===== config.mk =====
export PLATFORM = asap7
export DESIGN_NAME = maxnet_weight_streamer_flat
export DESIGN_NICKNAME = d
export VERILOG_FILES = /design/src/rtl/maxnet_pkg.sv /design/src/rtl/maxnet_weight_streamer_if.sv /design/src/rtl/maxnet_idx_counter.sv /design/src/rtl/maxnet_weight_streamer.sv /design/src/flat_wrapper.sv
export SDC_FILE = /design/constraint.sdc
export NUM_CORES = 1
export LEC_CHECK = 0
export BUFFER_PORTS_ARGS = -buffer_cell BUFx2_ASAP7_75t_R
export CAP_MARGIN = 0
export CORE_MARGIN = 1
export CORE_UTILIZATION = 25
export CORNER = WC
export CTS_CLUSTER_DIAMETER = 5
export DETAILED_ROUTE_END_ITERATION = 8
export GPL_ROUTABILITY_DRIVEN = 0
export SYNTH_ARGS = -nofsm -noshare
export SYNTH_HDL_FRONTEND = slang
export SYNTH_SLANG_ARGS = --single-unit
export TNS_END_PERCENT = 5

===== constraint.sdc =====
# times in ps, capacitances in fF
create_clock -name clk -period 826 [get_ports clk]
set_input_delay 41.3 -clock clk [delete_from_list [all_inputs] [get_ports clk]]
set_output_delay 41.3 -clock clk [all_outputs]
set_load 10 [all_outputs]

===== src/rtl/maxnet_pkg.sv =====
// rtl/maxnet_pkg.sv - shared fixed-point helpers and FSM state encoding for the MaxNet weight streamer
package maxnet_pkg;

  typedef enum logic [0:0] {
    ST_IDLE   = 1'b0,
    ST_STREAM = 1'b1
  } state_e;

  // Fixed-point +1.0 for the given number of fractional bits.
  function automatic int one_fx(input int frac);
    return 1 << frac;
  endfunction

  // Two's-complement negation of a non-negative magnitude, truncated to width bits.
  function automatic int neg_fx(input int eps, input int width);
    int mask;
    mask = (1 << width) - 1;
    return (~eps + 1) & mask;
  endfunction

endpackage


===== src/rtl/maxnet_weight_streamer_if.sv =====
// rtl/maxnet_weight_streamer_if.sv - weight stream bus between the streamer and the MAC datapath
interface maxnet_weight_streamer_if #(
  parameter int WIDTH = 5,
  parameter int IW    = 2
);
  logic [WIDTH-1:0] w_data;
  logic [IW-1:0]    w_row;
  logic [IW-1:0]    w_col;
  logic             w_valid;
  logic             w_ready;
  logic             w_last_col;
  logic             w_last;

  modport master (
    output w_data, w_row, w_col, w_valid, w_last_col, w_last,
    input  w_ready
  );

  modport slave (
    input  w_data, w_row, w_col, w_valid, w_last_col, w_last,
    output w_ready
  );
endinterface


===== src/rtl/maxnet_idx_counter.sv =====
// rtl/maxnet_idx_counter.sv - row/col walker with load, wrap at N-1 and end-of-row/end-of-stream flags
module maxnet_idx_counter #(
  parameter int N  = 4,
  parameter int IW = $clog2(N)
) (
  input  logic          clk,
  input  logic          rst_n,
  input  logic          load,
  input  logic          full_mode,
  input  logic [IW-1:0] load_row,
  input  logic [IW-1:0] load_col,
  input  logic          en,
  output logic [IW-1:0] row,
  output logic [IW-1:0] col,
  output logic          last_col,
  output logic          last
);
  localparam logic [IW-1:0] MAX_IDX = IW'(N - 1);

  logic full_q;

  // Load a new start point, otherwise step col and carry into row only when walking the whole matrix.
  always_ff @(posedge clk or negedge rst_n) begin
    if (!rst_n) begin
      row    <= '0;
      col    <= '0;
      full_q <= 1'b0;
    end else if (load) begin
      row    <= load_row;
      col    <= load_col;
      full_q <= full_mode;
    end else if (en) begin
      if (col == MAX_IDX) begin
        col <= '0;
        if (full_q) row <= (row == MAX_IDX) ? '0 : row + 1'b1;
      end else begin
        col <= col + 1'b1;
      end
    end
  end

  assign last_col = (col == MAX_IDX);
  assign last     = last_col && (!full_q || (row == MAX_IDX));

endmodule


===== src/rtl/maxnet_weight_streamer.sv =====
// rtl/maxnet_weight_streamer.sv - generates and streams the N x N MaxNet weight matrix (full or one row)
module maxnet_weight_streamer
  import maxnet_pkg::*;
#(
  parameter int N         = 4,
  parameter int WIDTH     = 5,
  parameter int FRAC      = 3,
  parameter int EPS_RESET = 2,
  parameter int IW        = $clog2(N)
) (
  input  logic                   clk,
  input  logic                   rst_n,
  input  logic                   eps_wr,
  input  logic [WIDTH-2:0]       eps_in,
  input  logic                   start,
  input  logic                   row_mode,
  input  logic [IW-1:0]          row_idx,
  maxnet_weight_streamer_if.master wb,
  output logic                   busy,
  output logic                   done,
  output logic                   err
);
  localparam logic [0:0]       S_IDLE   = ST_IDLE;
  localparam logic [0:0]       S_STREAM = ST_STREAM;
  localparam logic [IW:0]      N_V      = (IW + 1)'(N);
  localparam logic [WIDTH-1:0] ONE_W    = WIDTH'(one_fx(FRAC));

  logic [0:0]       state;
  logic [WIDTH-2:0] eps_reg;
  logic             streaming;
  logic             row_ok;
  logic             accept;
  logic             hs;
  logic [IW-1:0]    cnt_row;
  logic [IW-1:0]    cnt_col;
  logic             cnt_last_col;
  logic             cnt_last;
  logic [WIDTH-1:0] neg_w;
  logic [WIDTH-1:0] weight;

  assign streaming = (state == S_STREAM);
  assign row_ok    = !row_mode || ({1'b0, row_idx} < N_V);
  assign accept    = (state == S_IDLE) && start && row_ok;
  assign hs        = streaming && wb.w_ready;

  maxnet_idx_counter #(.N(N), .IW(IW)) u_idx (
    .clk       (clk),
    .rst_n     (rst_n),
    .load      (accept),
    .full_mode (!row_mode),
    .load_row  (row_mode ? row_idx : '0),
    .load_col  ('0),
    .en        (hs),
    .row       (cnt_row),
    .col       (cnt_col),
    .last_col  (cnt_last_col),
    .last      (cnt_last)
  );

  // Controller FSM; epsilon is only writable in IDLE so one stream always sees a single value.
  always_ff @(posedge clk or negedge rst_n) begin
    if (!rst_n) begin
      state   <= S_IDLE;
      done    <= 1'b0;
      err     <= 1'b0;
      eps_reg <= (WIDTH - 1)'(EPS_RESET);
    end else begin
      done <= 1'b0;
      err  <= 1'b0;
      case (state)
        S_IDLE: begin
          if (eps_wr) eps_reg <= eps_in;
          if (start) begin
            if (row_ok) state <= S_STREAM;
            else        err   <= 1'b1;
          end
        end
        S_STREAM: begin
          if (hs && cnt_last) begin
            state <= S_IDLE;
            done  <= 1'b1;
          end
        end
        default: state <= S_IDLE;
      endcase
    end
  end

  assign neg_w  = WIDTH'(neg_fx(int'(eps_reg), WIDTH));
  assign weight = (cnt_row == cnt_col) ? ONE_W : neg_w;

  // Bus fields are zero whenever no word is on offer, matching the reset image.
  assign wb.w_valid    = streaming;
  assign wb.w_data     = streaming ? weight : '0;
  assign wb.w_row      = streaming ? cnt_row : '0;
  assign wb.w_col      = streaming ? cnt_col : '0;
  assign wb.w_last_col = streaming && cnt_last_col;
  assign wb.w_last     = streaming && cnt_last;
  assign busy          = streaming;

endmodule


===== src/flat_wrapper.sv =====
// flat-port wrapper written by rule: the top's interface ports become plain ports
module maxnet_weight_streamer_flat import maxnet_pkg::*;
#(
  parameter int N         = 4,
  parameter int WIDTH     = 5,
  parameter int FRAC      = 3,
  parameter int EPS_RESET = 2,
  parameter int IW        = $clog2(N)
)
  (clk, rst_n, eps_wr, eps_in, start, row_mode, row_idx, busy, done, err, wb_w_data, wb_w_row, wb_w_col, wb_w_valid, wb_w_last_col, wb_w_last, wb_w_ready);
  maxnet_weight_streamer_if #(.WIDTH(WIDTH), .IW(IW)) wb_i ();
  input  logic clk;
  input  logic rst_n;
  input  logic eps_wr;
  input  logic [WIDTH-2:0] eps_in;
  input  logic start;
  input  logic row_mode;
  input  logic [IW-1:0] row_idx;
  output logic busy;
  output logic done;
  output logic err;
  output wire logic [$bits(wb_i.w_data)-1:0] wb_w_data;
  output wire logic [$bits(wb_i.w_row)-1:0] wb_w_row;
  output wire logic [$bits(wb_i.w_col)-1:0] wb_w_col;
  output wire logic [$bits(wb_i.w_valid)-1:0] wb_w_valid;
  output wire logic [$bits(wb_i.w_last_col)-1:0] wb_w_last_col;
  output wire logic [$bits(wb_i.w_last)-1:0] wb_w_last;
  input wire logic [$bits(wb_i.w_ready)-1:0] wb_w_ready;
  assign wb_w_data = wb_i.w_data;
  assign wb_w_row = wb_i.w_row;
  assign wb_w_col = wb_i.w_col;
  assign wb_w_valid = wb_i.w_valid;
  assign wb_w_last_col = wb_i.w_last_col;
  assign wb_w_last = wb_i.w_last;
  assign wb_i.w_ready = wb_w_ready;
  maxnet_weight_streamer #(.N(N), .WIDTH(WIDTH), .FRAC(FRAC), .EPS_RESET(EPS_RESET), .IW(IW)) u_core (.clk(clk), .rst_n(rst_n), .eps_wr(eps_wr), .eps_in(eps_in), .start(start), .row_mode(row_mode), .row_idx(row_idx), .wb(wb_i), .busy(busy), .done(done), .err(err));
endmodule

---- Word-level counts from Yosys, hierarchy flattened ----
Index checks and enable logic that the tools add are counted.
storage, ports and cells
  register bits ........................... 11
  output and inout port bits .............. 15
operators by class
  reduce and logical (&&, ||, !) cells .... 14
  mux-type cells .......................... 18
  bitwise operators ....................... 2
  add/subtract/negate cells ............... 3
  eq/ne operators ......................... 3
operators by type and width
  cell                                         number
  two-way mux 2 bit                            11
  two-way mux 5 bit                            2
  logical AND 1 bit                            6
  nonzero test 2 bit                           3
  adder 5 x 2 -> 5 bit, second input constant  1
  inverter 4 -> 5 bit                          1
  adder 2 x 1 -> 2 bit, second input constant  2
  == test 2 bit, second input constant         2
  two-way mux 1 bit                            4
  AND reduction 3 bit                          1
  == test 2 bit                                1
  zero test 1 bit                              2
  case mux 1 bit (2 select lines)              1
  AND reduction 2 bit                          1
  logical OR 1 bit                             1
  inverter 1 bit                               1

---- Logic depth before layout (Yosys ltp) ----
  depth in word-level cells ............... 6
  gate-level depth with buffers ........... 5
  gate-level depth less buffers ........... 4

---- Cells and area by module ----
From an unflattened synthesis, not the netlist that was laid out.
second synthesis, totals
  cell total of the unflattened synthesis .. 82
  area total of the unflattened synthesis .. 10.804 µm²
modules (own cells, without submodules)
  module                  cells an instance  area an instance (µm²)  instances  sequential area each (µm²)
  maxnet_weight_streamer  50                 6.503                   1          2.274
  maxnet_idx_counter      32                 4.301                   1          1.895

---- Least setup slack after synthesis ----
OpenSTA, ideal clock, no wires.
  path kind ............................... reg2out
  start point ............................. reg u_core.state, in the netlist u_core.busy
  end point ............................... out wb_w_data[3]
  slack ................................... 459.7 ps
  arrival time ............................ 325.0 ps
  cell stages (with the launch flop) ...... 4
  path buffers ............................ 1
  path through ............................ DFFASRHQNx1 BUFx3 INVx1 OA21x2
on the way
  word-level cells in the longest chain between the ends .. 1
RTL lines
  item                      line                          text
  start: declaration        maxnet_weight_streamer.sv:28  logic [0:0] state;
  start signal: assignment  maxnet_weight_streamer.sv:63  state <= S_IDLE;
  start signal: assignment  maxnet_weight_streamer.sv:74  if (row_ok) state <= S_STREAM;
  start signal: assignment  maxnet_weight_streamer.sv:80  state <= S_IDLE;
  two-way mux 5 bit         maxnet_weight_streamer.sv:94  assign wb.w_data = streaming ? weight : '0;
  end: declaration          flat_wrapper.sv:22            output wire logic [$bits(wb_i.w_data)-1:0] wb_w_data;
No other way between the ends.

---- Worst setup path in the final report ----
  start point ............................. reg u_core.state, in the netlist u_core.busy
  end point ............................... out wb_w_last
on the way
  word-level cells in the longest chain between the ends .. 1
RTL lines
  item               line                          text
  logical AND 1 bit  maxnet_weight_streamer.sv:98  assign wb.w_last = streaming && cnt_last;
  end: declaration   flat_wrapper.sv:27            output wire logic [$bits(wb_i.w_last)-1:0] wb_w_last;
No other way between the ends.

==> flow_summary.toml <==
[outcome]
status = "completed"

[floorplanning]
dieWidth_um = 8.52
num_io_pins = 27
dieArea_um2 = 72.7
start_util_pct = 26.4
rows = 23
fp.dieH_um = 8.52
core-area_um2 = 40.2

[synthesis]
avgSynthCellArea_um2 = 0.138
ys_seq_elements = 11
async_flop_share_pct = 100
netlist_area_um2 = 10.6
synthFlopType = "DFFASRHQNx1"
yosysUniqueCellTypes = 24
ys_seq_area_share_pct = 39.2
postSynthCellCount = 77
yosysWarnings = 1

[critical_path]
cp-start-kind = "flop"
required_ps = 785
critical_path_peak_fanout = 12
timing.rr.end = "u_core.u_idx.row[1]"
r2r_start = "u_core.busy"
cp.arrival_ps = 417
rrSetupSlack_ps = 460
cp-end-kind = "output port"
path_class = "reg2out"
r2r_cells = 3

[drt]
vias = 778
vias_per_cell = 4.92
drt-m2-wl_um = 79
dr_wl_m3_um = 86
drc = 0
first_iter_violations = 17
drt_pass1_iterations = 2
routed-wl-m4_um = 32
ant_nets = 0
wl_per_cell_um = 1.30
drt_wl_total_um = 206

[pwr]
power.leakage_nw = 126
sequentialPowerShare_pct = 23.2
p_per_area_nw_per_um2 = 9050
switching_share_pct = 56.5
p_switching_mw = 0.0722
power_frac_clock_pct = 6.1
ir_worst_vdd_mv = 2.16
intPower_mw = 0.0554
pwr-share-comb_pct = 70.7

[sta]
period_needed_ps = 458
post-route-period-util_pct = 55.4
tightestPinTransition_ps = 180
fin_skew_ps = 3.51
setup_violations = 0
tns_ps = 0
rsz0062_at_grt = "no"
drv_slew = 0
hold_viol = 0
fmax_mhz = 2180
relSlewSlack_pct = 43.9

[placed_design]
dp_cells = 153
dp_hpwl_um = 165
port_buffers = 25

[clock_tree]
htreeDepth = 1
post-cts-setup-buffers = 0
cts_root_buffer = "BUFx2"
clk_pin_slew_worst_paths_ps = 31
cts_buffers = 3
clk_latency_ps = 58
cts_resized = 0
clockBufferDepth = 2
cts_hold_buf = 1
clock-sinks = 11
cts_tree = "built"

[worst_hold_path]
hp-class = "in2async"

[final_layout]
layout.nets = 125
largest_reg_flops = 4
drive_above_1_share_pct = 44.6
syn_to_final_growth_pct = 32.6
stdcell_count = 158
n_antenna_cell = 0

[global_route]
overflow = 0
track_usage_pct = 3.75
first_global_vias = 729
grt_max_degree = 13
grt_pass1_wl_um = 328

[job]
maxCapViolations = 0
## stage by stage
step | hold slack [ps] | area [um2] | worst slack, ps | total power, mW | utilization, %
after floorplan | -1.54 | 11.1 | 460 | 0.106 | -
after global placement | 52.4 | 13.7 | 443 | 0.120 | 34.2
after detailed placement | 53.8 | 13.7 | 441 | 0.121 | 34.2
after CTS | 4.03 | 14.1 | 368 | 0.129 | 35.1
after global routing | 1.02 | 14.1 | 354 | 0.132 | 35.1
final | 4.89 | 14.1 | 368 | 0.128 | 35.1
## final cells by class
type,instances,area [um2]
Tie cell,12,0.525
Multi-Input combinational cell,51,5.51
Sequential cell,11,4.17
Timing Repair Buffer,26,1.90
Inverter,8,0.379
Fill cell,201,26.1
Clock buffer,4,0.292
Tap cell,46,1.34
## worst max path at each step
| stage | from | end | slack [ps] |
|---|---|---|---|
| 3_5_place_dp | u_core.busy | wb_w_last | 441 |
| 3_3_place_gp | u_core.busy | wb_w_last | 443 |
| 6_report | u_core.busy | wb_w_last | 368 |
| 5_1_grt | u_core.busy | wb_w_last | 354 |
| 2_1_floorplan | u_core.busy | wb_w_data[3] | 460 |
| 4_1_cts | u_core.busy | wb_w_last | 368 |
## power by group through the flow
stage / Sequential [mW] / Clock (mW) / Combinational (mW)
6_report: 0.0296 / 0.00780 / 0.0904
5_1_grt: 0.0303 / 0.00856 / 0.0929
4_1_cts: 0.0297 / 0.00805 / 0.0910
3_5_place_dp: 0.0300 / 0 / 0.0908
3_3_place_gp: 0.0298 / 0 / 0.0905
2_1_floorplan: 0.0272 / 0 / 0.0787
## worst max-delay path: stages, from the launching register on
cell and delay (ps):
DFFASRHQNx1 163, OR3x1 79, INVx3 23, OA21x2 34
BUFx2 57
## cell usage in the layout, fill, tap and decap left out, types with 3 or more instances in the layout
cell,instances
INVx1,7
AND2x2,3
AOI21x1,3
OA21x2,7
XNOR2x2,4
NAND2x1,7
TIEHIx1,11
AND3x1,6
NOR2x1,9
BUFx2,30
DFFASRHQNx1,11
## synthesized netlist by cell type (3+ instances only)
cell | number | area (um2)
DFFASRHQNx1 | 11 | 4.17
OA21x2 | 7 | 0.714
NOR2x1 | 9 | 0.787
AND2x2 | 3 | 0.262
AOI21x1 | 3 | 0.350
INVx1 | 7 | 0.306
XNOR2x2 | 4 | 0.642
NAND2x1 | 7 | 0.612
AND3x1 | 6 | 0.525
## routing by layer
metal	vias to the layer above	global-route usage, %	part of all wire, %
M1	305	-	-
M2	424	7.87	38
M3	41	6.59	42
M4	8	3.19	16
M5	0	0.930	3.4
M6	0	0	0
M7	-	0	0
## logic make-up after synthesis
logic type             share of synthesized area [%]
AO/OA/AOI/OAI                                   19.6
flip-flops                                      39.2
buffers and inverters                           8.22
other                                          0.822
XOR/XNOR                                        9.04
AND/OR/NAND/NOR                                 23.2
Note: power is estimated with default switching activity, not from simulation.
